$ cat src/rtl/ucsbece154b_perf_pkg.sv
// Shared types and constants for the branch/jump prediction performance monitor.
package ucsbece154b_perf_pkg;

  typedef enum logic [1:0] {
    IDLE   = 2'd0,
    RUN    = 2'd1,
    HALTED = 2'd2
  } state_t;

  localparam int NUM_CNT = 6;

  localparam logic [2:0] SEL_CYCLES    = 3'd0;
  localparam logic [2:0] SEL_BR_TOTAL  = 3'd1;
  localparam logic [2:0] SEL_BR_MISS   = 3'd2;
  localparam logic [2:0] SEL_JMP_TOTAL = 3'd3;
  localparam logic [2:0] SEL_JMP_MISS  = 3'd4;
  localparam logic [2:0] SEL_BR_TAKEN  = 3'd5;
  localparam logic [2:0] SEL_STATUS    = 3'd6;
  localparam logic [2:0] SEL_ID        = 3'd7;

  localparam logic [31:0] PERF_ID = 32'h5045_0001;

endpackage

$ cat src/rtl/ucsbece154b_sat_counter.sv
// Saturating up-counter; sat_o flags an increment attempted while already at all-ones.
module ucsbece154b_sat_counter #(
  parameter int CNT_W = 32
) (
  input  logic             clk,
  input  logic             reset,
  input  logic             inc_i,
  input  logic             clr_i,
  output logic [CNT_W-1:0] cnt_o,
  output logic             sat_o
);

  logic [CNT_W-1:0] cnt_reg;
  logic             at_max;

  assign at_max = &cnt_reg;
  assign sat_o  = inc_i && at_max;
  assign cnt_o  = cnt_reg;

  always_ff @(posedge clk or negedge reset) begin
    if (!reset) begin
      cnt_reg <= '0;
    end else if (clr_i) begin
      cnt_reg <= '0;
    end else if (inc_i && !at_max) begin
      cnt_reg <= cnt_reg + CNT_W'(1);
    end
  end

endmodule

$ cat src/rtl/ucsbece154b_perf_counters.sv
// Execute-stage branch/jump prediction monitor: run/halt FSM, event decode,
// six saturating counters and a registered readout port.
module ucsbece154b_perf_counters
  import ucsbece154b_perf_pkg::*;
#(
  parameter logic [31:0] HALT_PC = 32'h0001_0064,
  parameter int          CNT_W   = 32
) (
  input  logic        clk,
  input  logic        reset,
  input  logic        start_i,
  input  logic        clear_i,
  input  logic        validE_i,
  input  logic        BranchE_i,
  input  logic        JumpE_i,
  input  logic        PCSrcE_i,
  input  logic        BranchTakenE_i,
  input  logic [31:0] PCF_i,
  input  logic [2:0]  sel_i,
  output logic [31:0] data_o,
  output logic        halted_o,
  output logic        ovf_o
);

  state_t state_reg, state_next;

  logic               at_halt;
  logic               active;
  logic               is_br;
  logic               is_jmp;
  logic [NUM_CNT-1:0] inc;
  logic [NUM_CNT-1:0] sat;
  logic [CNT_W-1:0]   cnt     [NUM_CNT];
  logic [31:0]        cnt_ext [NUM_CNT];
  logic               ovf_reg;
  logic [31:0]        data_reg, data_next;

  always_ff @(posedge clk or negedge reset) begin
    if (!reset) state_reg <= IDLE;
    else        state_reg <= state_next;
  end

  always_comb begin
    state_next = state_reg;
    if (clear_i) begin
      state_next = IDLE;
    end else begin
      case (state_reg)
        IDLE:    if (start_i) state_next = RUN;
        RUN:     if (at_halt) state_next = HALTED;
        HALTED:  state_next = HALTED;
        default: state_next = IDLE;
      endcase
    end
  end

  assign at_halt = (PCF_i == HALT_PC);
  // The cycle that reaches the halt PC is deliberately excluded from every counter.
  assign active  = (state_reg == RUN) && start_i && !at_halt;
  // An instruction flagged as both branch and jump is treated as a jump only.
  assign is_jmp  = validE_i && JumpE_i;
  assign is_br   = validE_i && BranchE_i && !JumpE_i;

  always_comb begin
    inc               = '0;
    inc[SEL_CYCLES]    = active;
    inc[SEL_BR_TOTAL]  = active && is_br;
    inc[SEL_BR_MISS]   = active && is_br && (PCSrcE_i != BranchTakenE_i);
    inc[SEL_JMP_TOTAL] = active && is_jmp;
    inc[SEL_JMP_MISS]  = active && is_jmp && !BranchTakenE_i;
    inc[SEL_BR_TAKEN]  = active && is_br && PCSrcE_i;
  end

  generate
    for (genvar gi = 0; gi < NUM_CNT; gi++) begin : g_cnt
      ucsbece154b_sat_counter #(.CNT_W(CNT_W)) u_cnt (
        .clk   (clk),
        .reset (reset),
        .inc_i (inc[gi]),
        .clr_i (clear_i),
        .cnt_o (cnt[gi]),
        .sat_o (sat[gi])
      );
      assign cnt_ext[gi] = 32'(cnt[gi]);
    end
  endgenerate

  always_ff @(posedge clk or negedge reset) begin
    if (!reset)      ovf_reg <= 1'b0;
    else if (clear_i) ovf_reg <= 1'b0;
    else if (|sat)    ovf_reg <= 1'b1;
  end

  always_comb begin
    data_next = '0;
    case (sel_i)
      SEL_CYCLES:    data_next = cnt_ext[SEL_CYCLES];
      SEL_BR_TOTAL:  data_next = cnt_ext[SEL_BR_TOTAL];
      SEL_BR_MISS:   data_next = cnt_ext[SEL_BR_MISS];
      SEL_JMP_TOTAL: data_next = cnt_ext[SEL_JMP_TOTAL];
      SEL_JMP_MISS:  data_next = cnt_ext[SEL_JMP_MISS];
      SEL_BR_TAKEN:  data_next = cnt_ext[SEL_BR_TAKEN];
      SEL_STATUS:    data_next = {30'b0, ovf_reg, (state_reg == HALTED)};
      SEL_ID:        data_next = PERF_ID;
      default:       data_next = '0;
    endcase
  end

  always_ff @(posedge clk or negedge reset) begin
    if (!reset) data_reg <= '0;
    else        data_reg <= data_next;
  end

  assign data_o   = data_reg;
  assign halted_o = (state_reg == HALTED);
  assign ovf_o    = ovf_reg;

endmodule

$ cat config.mk
export PLATFORM = ihp-sg13g2
export DESIGN_NAME = ucsbece154b_perf_counters
export DESIGN_NICKNAME = d
export VERILOG_FILES = /design/src/rtl/ucsbece154b_perf_pkg.sv /design/src/rtl/ucsbece154b_sat_counter.sv /design/src/rtl/ucsbece154b_perf_counters.sv
export SDC_FILE = /design/constraint.sdc
export NUM_CORES = 1
export LEC_CHECK = 0
export CORE_MARGIN = 24
export CORE_UTILIZATION = 50
export DETAILED_ROUTE_END_ITERATION = 8
export DONT_BUFFER_PORTS = 1
export GPL_TIMING_DRIVEN = 0
export PLACE_DENSITY = 0.77
export SYNTH_ARGS = -nofsm -noshare
export SYNTH_HDL_FRONTEND = slang
export SYNTH_HIERARCHICAL = 1
export SYNTH_SLANG_ARGS = --single-unit
$ cat constraint.sdc
create_clock -name clk -period 5.5 [get_ports clk]
set_input_delay 1.1 -clock clk [delete_from_list [all_inputs] [get_ports clk]]
set_output_delay 1.1 -clock clk [all_outputs]
set_load 0.1 [all_outputs]
==> results.md, run 1 <==
Synth:
- The post-synthesis sequential area ratio is 44.5%.
- The post-synthesis average cell area is 15.9 um2.
- The synthesized instance count is 1574.
- In this run the cell area of the synthesized design comes to 0.0250 mm2.
- When the netlist entered floorplanning its net count stood at 1618.
- The total number of yosys warnings is 9.
- After synthesis, the largest area contributor takes up 44.5% of total cell area.
- Yosys attributes the largest share of cell area to sg13g2_dfrbpq_1 44%, sg13g2_mux2_1 5.4%, sg13g2_nor2_1 4.9%.
- After synthesis, the netlist uses 33 different library cells.
- Of all cell types, the one taking the most synthesized area is sg13g2_dfrbpq_1.
- The flop and latch count out of synthesis is 227.

Routing:
- For this run, the detailed router's first-pass iteration total came to 5.
- The via density per instance is 7.77.
- The DRC violations left is 0.
- After the first detailed-routing iteration, the DRC count stood at 1126.
- In this run the remaining antenna-violating nets after routing total 0.
- Summed over all layers, the routed wires come to 61.1 mm.
- Dividing the detail-routed wire length by the instance count gives 36.5 um.
- The count of vias placed by the detailed router is 13000.

Global route:
- Entering global routing, the biggest net connects 228 pins.
- The overflow left after global routing is 0.
- The initial antenna violation count was 0.
- The first-pass GRT wire length is 91.1 mm.
- The via count of the first global-routing pass was 12300.
- The total global-route track usage is 10.7%.

Critical path:
- The critical path goes through nor4_2 -> nand4_1 -> nor4_2 -> nor4_1 -> nand2_1 -> nor3_2 -> nand2_2 -> buf_1 -> nor3_1 -> mux2_1.
- In this design, the largest share of critical-path delay is due to simple AND/OR/NAND/NOR gates.
- The setup path with the least slack is of type input pin to flip-flop.
- The worst register-to-register path begins at state_reg[0].
- The arrival time at the worst endpoint is 3.37 ns.
- The endpoint identified for the worst register-to-register timing path is g_cnt[4].u_cnt/cnt_o[14].
- The startpoint type of the worst setup path is an input pin.
- The worst setup path is captured at a flip-flop.
- For this design, the slowest cell found on the critical path is sg13g2_nor4_1.
- Counting cells, the worst reg-to-reg path comes to 9.
- Together, buffers and inverters on the worst path number 1.
- The critical-path maximum fanout is 8.
- The largest single stage delay on the critical path is 0.85 ns.
- Setup slack on the worst reg-to-reg path comes out at 2.78 ns.
- The critical path data required time is 5.68 ns.
- The cell repeated most along the worst path is sg13g2_nor4_2.

Die:
- In this run the count of I/O pins placed on the die edge is 78.
- The core region area is 0.0489 mm2.
- The initial cell density of the core is 51.1%.
- From bottom edge to top edge, the die measures 272 um.
- The number of well-tap cells placed is 0.
- The row count is 58.
- The floorplan step set the die width to 272 um.
- The die covers 0.0738 mm2.

Finish:
- Relative to the synthesized area, the layout overhead comes to 8.49%.
- The register with the most flip-flops in the layout has 192 of them.
- The layout has 2640 filler cells.
- Leaving out fill and tap cells, the most frequent cell in the layout is sg13g2_dfrbpq_1.
- The share of the core filled with cells in the final layout is 55.5%.
- Of the cells placed in the final design, the portion with a size suffix greater than 1 is 8.07%.
- In the layout the commonest cells are 227 x sg13g2_dfrbpq_1, 168 x sg13g2_nor2_1, 109 x sg13g2_nand3_1, 96 x sg13g2_nor2b_1, 91 x sg13g2_o21ai_1.
- After routing the design area is 0.0271 mm2.
- In the final design database the tool counted 1715 nets.
- 0 antenna diodes ended up in the layout.

Clocking:
- CTS built an H-tree with a depth of 3.
- The number of clock buffers inserted by TritonCTS is 38.
- After clock tree synthesis, the flow added hold-fix buffers numbering 0.
- TritonCTS built the clock tree.
- Post-CTS repair changed the size of 0 cells.
- The post-CTS setup buffer count is 0.
- CTS saw 227 sinks.
- The latest clock arrival within the worst-skew pair is 0.30 ns.
- The clock edge transition at the registers on the reported setup and hold paths is 0.03 ns.
- The maximum count of clock buffers along a single path is 3.
- The clock tree root driver cell is sg13g2_buf_8.

Timing:
- The final number of max-transition violations is 0.
- The max-fanout violation count is 0.
- The maximum clock frequency is 0.313 GHz.
- The worst clock skew is 0.00920 ns.
- The final setup violation count is 0.
- Setup total negative slack on the finished layout was measured at 0 ns.
- The post-route clock period utilization is 58.1%.
- Measured against its own limit, the worst slew margin works out to 57.1%.
- Hold is met by 0.306 ns.
- The worst-margin pin slew is 1.07 ns.
- The count of final hold-check violations is 0.
- Setup repair after global routing left no endpoint under its margin.
- For the finished layout, the period the worst path requires is 3.20 ns.

Worst hold path:
- The tightest min-delay check is of the flip-flop to flip-flop type.
- The cell depth of the worst hold path is 1.
- The endpoint with the worst hold slack is state_reg[0].
- The beginning of the worst hold path is state_reg[0].

Placement:
- In this run the cell area measured after placement is 0.0254 mm2.
- Summed over all nets, the half-perimeter wirelength after detailed placement is 46.8 mm.
- The placer's final routability congestion estimate is 0.615.
- The count of input and output buffers is 0.

Status:
- The flow ran to the end, and the final reports show no timing, DRC or antenna violations.

Job:
- Max-cap violations in this run came to 0.

Power and ir drop:
- The worst-case vdd ir drop is 4.11 mV.
- The leakage power summed over all cells is 1500 nW.
- Power spread over the standard cell area amounts to 141 mW/mm2.
report_power, final:
part / switching [mW] / internal [mW]
logic: 0.0500 / 0.0212
clock network: 0.506 / 0.989
registers: 0.00993 / 2.24
worst max path at each step:
stage	start	end	cells after the start
3_3_place_gp	PCF_i[8]	g_cnt[4].u_cnt/cnt_o[9]	9
6_report	PCF_i[7]	g_cnt[4].u_cnt/cnt_o[14]	10
4_1_cts	PCF_i[7]	g_cnt[4].u_cnt/cnt_o[14]	10
3_5_place_dp	PCF_i[7]	g_cnt[4].u_cnt/cnt_o[14]	10
2_1_floorplan	PCF_i[8]	g_cnt[4].u_cnt/cnt_o[9]	9
5_1_grt	PCF_i[7]	g_cnt[4].u_cnt/cnt_o[14]	10
per-stage QoR:
| stage | std cells | power [mW] | worst slack [ns] |
|---|---|---|---|
| 3_5_place_dp | 1631 | 2.34 | 2.11 |
| 3_3_place_gp | 1574 | 2.33 | 2.24 |
| 4_1_cts | 1673 | 3.81 | 2.46 |
| 5_1_grt | 1673 | 3.89 | 2.32 |
| 6_report | 1673 | 3.82 | 2.30 |
| 2_1_floorplan | 1574 | 2.31 | 2.87 |
layout make-up:
cell class / instances / area, um2 / area share [%]
Sequential cell: 227 / 11100 / 41.0
Inverter: 63 / 343 / 1.26
Timing Repair Buffer: 57 / 414 / 1.52
Multi-Input combinational cell: 1219 / 12800 / 47.0
Buffer: 65 / 795 / 2.93
Clock buffer: 42 / 1710 / 6.30
kinds of logic after synthesis:
family	after synthesis	synth area share, %
xor+xnor	13	0.754
buf+inv	128	4.55
simple gates	858	34.1
flops	227	44.5
compound gates	272	10.6
mux	76	5.59
synth_stat cells:
library cell	count
sg13g2_a21o_1	3
sg13g2_a21oi_1	88
sg13g2_a221oi_1	1
sg13g2_a22oi_1	89
sg13g2_and2_1	55
sg13g2_and3_1	25
sg13g2_and4_1	30
sg13g2_buf_1	29
sg13g2_buf_2	12
sg13g2_buf_4	10
sg13g2_buf_8	14
sg13g2_dfrbpq_1	227
sg13g2_inv_1	63
sg13g2_mux2_1	75
sg13g2_mux4_1	1
sg13g2_nand2_1	71
sg13g2_nand2_2	6
sg13g2_nand2b_1	7
sg13g2_nand3_1	109
sg13g2_nand3b_1	6
sg13g2_nand4_1	56
sg13g2_nor2_1	168
sg13g2_nor2b_1	96
sg13g2_nor3_1	83
sg13g2_nor3_2	12
sg13g2_nor4_1	36
sg13g2_nor4_2	33
sg13g2_o21ai_1	91
sg13g2_or2_1	16
sg13g2_or3_1	30
sg13g2_or3_2	6
sg13g2_or4_1	13
sg13g2_xnor2_1	13
routing by layer:
| layer | up-vias | routed length, um | track usage (%) |
|---|---|---|---|
| Metal3 | 770 | 27300 | 17.2 |
| Metal2 | 6067 | 27400 | 24.8 |
| Metal1 | 6117 | - | - |
| Metal4 | 53 | 5870 | 1.66 |
| Metal5 | - | 540 | 0.155 |
No activity file was read; power rests on OpenSTA's default activity.
==> run 2, diff against run 1 <==
Settings changed: PLACE_DENSITY 0.77 to 0.8.
Clock period 5.5 ns to 2.6 ns, I/O delays scaled along.
==> results.md, run 2 (synthesized netlist as in run 1, its figures left out) <==
Status:
- The flow ran to the end, and the final reports show no timing, DRC or antenna violations.

Die:
- The core region is 0.0489 mm2.
- The width of the die is 272 um.
- The number of primary I/O pins is 78.
- The number of well-tap cells placed is 0.
- For this configuration, the core starts out at a cell density of 51.1%.
- The die covers 0.0738 mm2.
- The die is 272 um tall.
- Row generation in the floorplan step produced 58 rows.

Routing:
- The routed design has 61.4 mm of wire.
- The routed layout has 13200 vias.
- The first TritonRoute pass finished after 5 iterations.
- For this run, design rule violations remaining after detail routing come to 0.
- The post-route antenna net violation count is 0.
- The first-iteration detailed-routing DRC count is 1426.
- Dividing the detail-routed via count by the number of cells gives 7.90.
- After detailed routing, the average wire length per cell comes to 36.7 um.

Power and ir drop:
- The worst-case vdd ir drop is 5.08 mV.
- The leakage power summed over all cells is 1500 nW.
- The power density over the cells is 298 mW/mm2.

Worst hold path:
- The tightest min-delay check is of the input pin to flip-flop type.

Global route:
- The total global-route track usage is 10.7%.
- The pin count of the biggest net entering global routing is 228.
- The via count of the first global-routing pass is 12400.
- Summed over all layers, the global routing overflow is 0.
- The initial antenna violation count is 0.
- The first global-routing pass estimated 91.0 mm of wire.

Timing:
- At the pin with the least slew margin, the transition time is 1.02 ns.
- The count of final hold-check violations is 0.
- The maximum clock frequency is 0.421 GHz.
- The final number of max-transition violations was 0.
- The time the final worst path needs with I/O delays and setup is 2.38 ns.
- Setup repair after global routing left no endpoint under its margin.
- The max-fanout violation count is 0.
- The sum of negative setup slack is 0 ns.
- Headroom to the max-slew limit came out at 59.4%.
- The post-route clock period utilization is 91.4%.
- The final setup violation count is 0.
- The worst clock skew is 0.00966 ns.

Critical path:
- The worst setup path is launched from a flip-flop.
- The worst register-to-register path has a setup slack of 0.22 ns.
- The worst register-to-register path begins at state_reg[0].
- For the worst setup path, the data required time is 2.77 ns.
- The depth of the worst register-to-register path is 8.
- The endpoint identified for the worst register-to-register timing path is g_cnt[3].u_cnt/cnt_o[9].
- The last element of the critical path is g_cnt[3].u_cnt/cnt_o[9].
- The category of the worst setup path capture point is a flip-flop.
- The critical path starts at state_reg[0].
- By startpoint and endpoint, the worst setup path is classified as flip-flop to flip-flop.
- Along the worst path, the maximum fanout reaches 7.
- The arrival time at the worst endpoint is 2.55 ns.

Clocking:
- The clock edge transition at the registers on the reported setup and hold paths is 0.03 ns.
- The H-tree level count is 3.
- The latest clock arrival within the worst-skew pair is 0.30 ns.
- TritonCTS built the clock tree.
- The post-CTS setup buffer count is 0.
- TritonCTS created 38 clock buffers.
- The tree is rooted in a sg13g2_buf_8.
- The clock passes through at most 3 buffers.
- The clock drives 227 sinks.
- The number of hold buffers added after cts is 0.

Finish:
- The layout cell share with drive strength beyond 1 is 8.13%.
- Leaving out fill and tap cells, the most frequent cells in the layout are 227 x sg13g2_dfrbpq_1, 168 x sg13g2_nor2_1, 109 x sg13g2_nand3_1, 96 x sg13g2_nor2b_1, 91 x sg13g2_o21ai_1.
- The area of all placed cells without fillers is 0.0271 mm2.
- The flip-flop count of the largest register after layout is 192.
- After the last flow step, the layout net total stands at 1715.
- Leaving out fill and tap cells, the most frequent cell in the layout is sg13g2_dfrbpq_1.
- The number of antenna diodes in the final layout is 0.
- The area growth from synthesis to layout is 8.53%.
- The layout filler cell count is 2648.

Placement:
- The placer's final routability congestion estimate is 0.627.
- The count of input and output buffers is 0.
- After detailed placement, the total cell area comes to 0.0254 mm2.
- The HPWL after detailed placement is 46.8 mm.

Job:
- The number of max-cap violations is 0.
[run 2: changes by cell type in the layout (fill, tap and decap cells not counted)]
cell	delta
sg13g2_nor4_1	-1
sg13g2_nor4_2	+1
[run 2: power breakdown]
| part | internal [mW] | switching (mW) |
|---|---|---|
| logic | 0.0449 | 0.105 |
| clock network | 2.09 | 1.08 |
| registers | 4.74 | 0.0213 |
| total | 6.88 | 1.20 |
[run 2: layout make-up]
cell class / count / area [um2] / share of cell area [%]
multi-input combinational: 1219 / 12800 / 47.0
inverter: 63 / 343 / 1.26
buffer: 65 / 795 / 2.93
clock buffer: 42 / 1710 / 6.30
timing repair buffer: 57 / 414 / 1.52
sequential: 227 / 11100 / 41.0
[run 2: metal layers]
| metal | up-vias | track usage (%) | routed length [um] |
|---|---|---|---|
| Metal2 | 6184 | 24.6 | 27000 |
| Metal1 | 6118 | - | - |
| Metal4 | 76 | 1.43 | 6080 |
| Metal5 | - | 0.202 | 774 |
| Metal3 | 841 | 17.4 | 27600 |
[run 2: what timing repair did]
| action | 4_1_cts | 5_1_grt |
|---|---|---|
| hold endpoints to repair | 0 | 0 |
| resized for setup | 1 | 0 |
| setup endpoints to repair | 1 | 0 |
[run 2: through the flow]
stage	util (%)	hold WS [ns]	power (mW)	instances	worst slack, ns
finish	55.5	0.288	8.08	1673	0.223
global route	55.5	0.294	8.22	1673	0.0390
CTS	55.5	0.296	8.08	1673	0.299
detailed placement	52.0	0.305	4.94	1631	-0.184
global placement	51.1	0.286	4.92	1574	-0.140
floorplan	-	0.272	4.89	1574	0.548
[run 2: worst min path at each step]
stage / slack (ns) / start / cells after the start / endpoint
finish: 0.29 / clear_i / 1 / ovf_o
detailed placement: 0.31 / state_reg[0] / 1 / state_reg[0]
floorplan: 0.27 / state_reg[0] / 1 / state_reg[0]
CTS: 0.30 / clear_i / 1 / ovf_o
global route: 0.29 / clear_i / 1 / ovf_o
global placement: 0.29 / state_reg[0] / 1 / state_reg[0]
[run 2: worst max-delay path, cell delays in order (launching register included)]
cell,delay [ns]
sg13g2_dfrbpq_1,0.21
sg13g2_nor2b_1,0.16
sg13g2_nand3_1,0.19
sg13g2_nor3_1,0.53
sg13g2_and4_1,0.32
sg13g2_and2_1,0.15
sg13g2_nand3_1,0.24
sg13g2_nor4_1,0.25
sg13g2_mux2_1,0.20
==> run 3, diff against run 2 <==
Settings changed: CORE_ASPECT_RATIO from default to 1.2.
==> results.md, run 3 (synthesized netlist as in run 1, its figures left out) <==
Critical path:
- The worst-case register-to-register setup slack is 0.23 ns.
- The arrival time at the worst endpoint is 2.55 ns.
- The startpoint type of the worst setup path is a flip-flop.
- The depth of the worst register-to-register path is 9.
- Along the worst path, the maximum fanout reaches 7.
- The critical path in this run is classified as flip-flop to flip-flop.
- For the worst setup path, the data required time is 2.78 ns.
- The cell that appears most often on the critical path is sg13g2_nand3_1.
- The worst register-to-register path begins at state_reg[0].
- The largest stage delay on the critical path is 0.39 ns.
- Together, buffers and inverters on the worst path number 0.
- The critical path's slowest cell is sg13g2_nor2_1.
- Walking the worst path, the cells encountered are nor2b_1 -> nand3_1 -> or2_1 -> nor2_1 -> and4_1 -> and2_1 -> nand3_1 -> nor4_1 -> mux2_1.
- The endpoint identified for the worst register-to-register timing path is g_cnt[1].u_cnt/cnt_o[9].
- The category of the worst setup path capture point is a flip-flop.
- Grouping stages by cell kind, the critical path spends the most delay in simple AND/OR/NAND/NOR gates.

Placement:
- Summed over all nets, the half-perimeter wirelength after detailed placement is 46.7 mm.
- The count of input and output buffers is 0.
- The placed instance count is 1631.
- The pre-CTS setup slack is -0.151 ns.
- The placer's final routability congestion estimate is 0.610.

Global route:
- The overflow left after global routing is 0.
- The initial antenna violation count is 0.
- Across every metal layer, demand over resource in global routing totals 10.6%.
- Entering global routing, the biggest net connects 228 pins.
- The first global-routing pass estimated 91.3 mm of wire.
- The via count of the first global-routing pass is 12300.

Finish:
- The area taken by multi-input logic gates is 0.0128 mm2.
- The filler-free cell count of the finished design is 1673.
- In the layout the commonest cells are 227 x sg13g2_dfrbpq_1, 168 x sg13g2_nor2_1, 109 x sg13g2_nand3_1, 96 x sg13g2_nor2b_1, 91 x sg13g2_o21ai_1.
- After the last flow step, the layout net total stands at 1715.
- In the final layout, the share of cells above drive strength 1 is 8.19%.
- The diode insertion count for antenna repair is 0.
- Leaving out fill and tap cells, the most frequent cell in the layout is sg13g2_dfrbpq_1.
- The flip-flop count of the largest register after layout is 192.
- For this run, the share of the core covered by cells in the final layout is 55.0%.
- Compared with the post-synthesis result, the final layout area differs by 8.56%.
- The layout filler cell count is 2624.
- The register area is 0.0111 mm2.

Timing:
- The worst path uses 91.3% of the clock period.
- The worst path in the final design needs a cycle of 2.37 ns, including I/O delays and setup.
- On the final layout, the worst clock skew is 0.00984 ns.
- The max-fanout violation count is 0.
- The worst slew slack as a fraction of its limit is 58.0%.
- The worst-margin pin slew is 1.05 ns.
- Setup repair after global routing left no endpoint under its margin.
- Across all hold checks on the routed design, the worst slack comes to 0.294 ns.
- The final number of max-transition violations came to 0.
- The count of final hold-check violations is 0.
- The maximum clock frequency is 0.421 GHz.
- Setup violations remaining at the end of the flow were counted as 0.
- The final worst-path setup slack is 0.225 ns.

Worst hold path:
- The endpoint with the worst hold slack is ovf_o.
- The worst hold path belongs to the class input pin to flip-flop.
- The worst hold path begins at clear_i.
- The cell depth of the worst hold path is 1.

Routing:
- The count of vias placed by the detailed router is 13300.
- Dividing the detail-routed wire length by the instance count gives 36.6 um.
- The highest metal layer carrying signal wires in the routed design is Metal5.
- The count of TritonRoute iterations in the first routing pass is 5.
- Using the TritonRoute via totals, the vias-per-cell ratio works out to 7.96.
- The Metal4 wire length is 7.34 mm.
- The post-route antenna net violation count is 0.
- After detailed routing, the total wire length is 61.2 mm.
- In this run, the number of DRC markers left after iteration 0 of detailed routing was 1302.
- Summed over all nets, wire length on Metal3 after detailed routing comes to 25.5 mm.
- The Metal2 routed wirelength after detailed routing is 27.9 mm.
- The DRC violations left is 0.

Die:
- The floorplan step defined a die boundary enclosing 0.0739 mm2.
- After floorplanning, the core was sized to cover 0.0494 mm2.
- For this configuration, the core starts out at a cell density of 50.7%.
- The design received a total of 0 well taps at floorplan.
- After floorplanning, the core was divided into 64 placement rows.
- From bottom edge to top edge, the die measures 293 um.
- In this run the horizontal extent of the chip is 252 um.
- For this design the top-level I/O count stands at 78.

Clocking:
- The maximum count of clock buffers along a single path is 3.
- After clock tree synthesis, the clock-pin slew on the worst setup and hold paths is 0.03 ns.
- The H-tree level count is 3.
- In this run the post-CTS setup repair buffer count came out at 0.
- The cell sitting at the root of the clock tree is a sg13g2_buf_8.
- TritonCTS built the clock tree.
- In this run, post-CTS hold repair placed 0 buffers.
- The total number of clock tree sinks is 227.
- Counting the buffers created by CTS gives 38.
- The clock reaches the later pin of the worst-skew pair after 0.30 ns.

Power and ir drop:
- For this design the ratio of total power to cell area is 298 mW/mm2.
- The share of total power in the clock network is 39.3%.
- The worst-case vdd ir drop is 5.84 mV.
- Sequential cells burn 58.9% of the power.
- The power spent charging and discharging nets is 1.20 mW.
- The total internal power is 6.88 mW.
- The part of the total power dissipated in combinational logic is 1.8%.
- The analysis attributes to cell leakage a power of 1540 nW.
- The switching part of the total is 14.9%.

Job:
- Across the run, the number of max-cap violations was 0.

Status:
- The run finished with clean final reports.
[run 3: timing repair]
action,in CTS,in global routing
setup endpoints to repair,0,28
hold endpoints to repair,0,0
resized for setup,0,2
[run 3: cell type report]
class | count | share of cell area (%)
Clock buffer | 42 | 6.29
Timing Repair Buffer | 57 | 1.52
Sequential cell | 227 | 41.0
Multi-Input combinational cell | 1219 | 47.0
Inverter | 63 | 1.26
Buffer | 65 | 2.93
[run 3: power groups by stage]
stage	clock (mW)	combinational (mW)	sequential (mW)
after floorplan	0	0.0892	4.80
after global placement	0	0.123	4.80
after detailed placement	0	0.143	4.80
after CTS	3.18	0.144	4.76
after global routing	3.31	0.161	4.76
final	3.18	0.148	4.76
[run 3: per-stage QoR]
| stage | TNS [ns] | power, mW | cell area [um2] |
|---|---|---|---|
| finish | 0 | 8.08 | 27200 |
| global placement | -0.308 | 4.92 | 25000 |
| floorplan | 0 | 4.89 | 25000 |
| global route | 0 | 8.23 | 27200 |
| detailed placement | -1.46 | 4.94 | 25400 |
| CTS | 0 | 8.08 | 27100 |
[run 3: worst register-to-register path, stage delays in order (launching register included)]
cell,delay (ns)
sg13g2_dfrbpq_1,0.21
sg13g2_nor2b_1,0.17
sg13g2_nand3_1,0.17
sg13g2_or2_1,0.17
sg13g2_nor2_1,0.39
sg13g2_and4_1,0.29
sg13g2_and2_1,0.14
sg13g2_nand3_1,0.23
sg13g2_nor4_1,0.26
sg13g2_mux2_1,0.21
[run 3: how the worst max path moves through the flow]
stage / endpoint / cells past startpoint / startpoint
after floorplan: g_cnt[4].u_cnt/cnt_o[9] / 9 / PCF_i[8]
after global placement: g_cnt[4].u_cnt/cnt_o[9] / 9 / PCF_i[31]
after detailed placement: g_cnt[4].u_cnt/cnt_o[22] / 10 / PCF_i[31]
after CTS: g_cnt[4].u_cnt/cnt_o[22] / 9 / state_reg[0]
after global routing: g_cnt[1].u_cnt/cnt_o[23] / 10 / state_reg[0]
final: g_cnt[1].u_cnt/cnt_o[9] / 9 / state_reg[0]
[run 3: routing by layer]
| layer | up-vias | track usage, % |
|---|---|---|
| Metal5 | - | 0.125 |
| Metal4 | 48 | 2.02 |
| Metal2 | 6256 | 26.5 |
| Metal1 | 6120 | - |
| Metal3 | 888 | 15.4 |
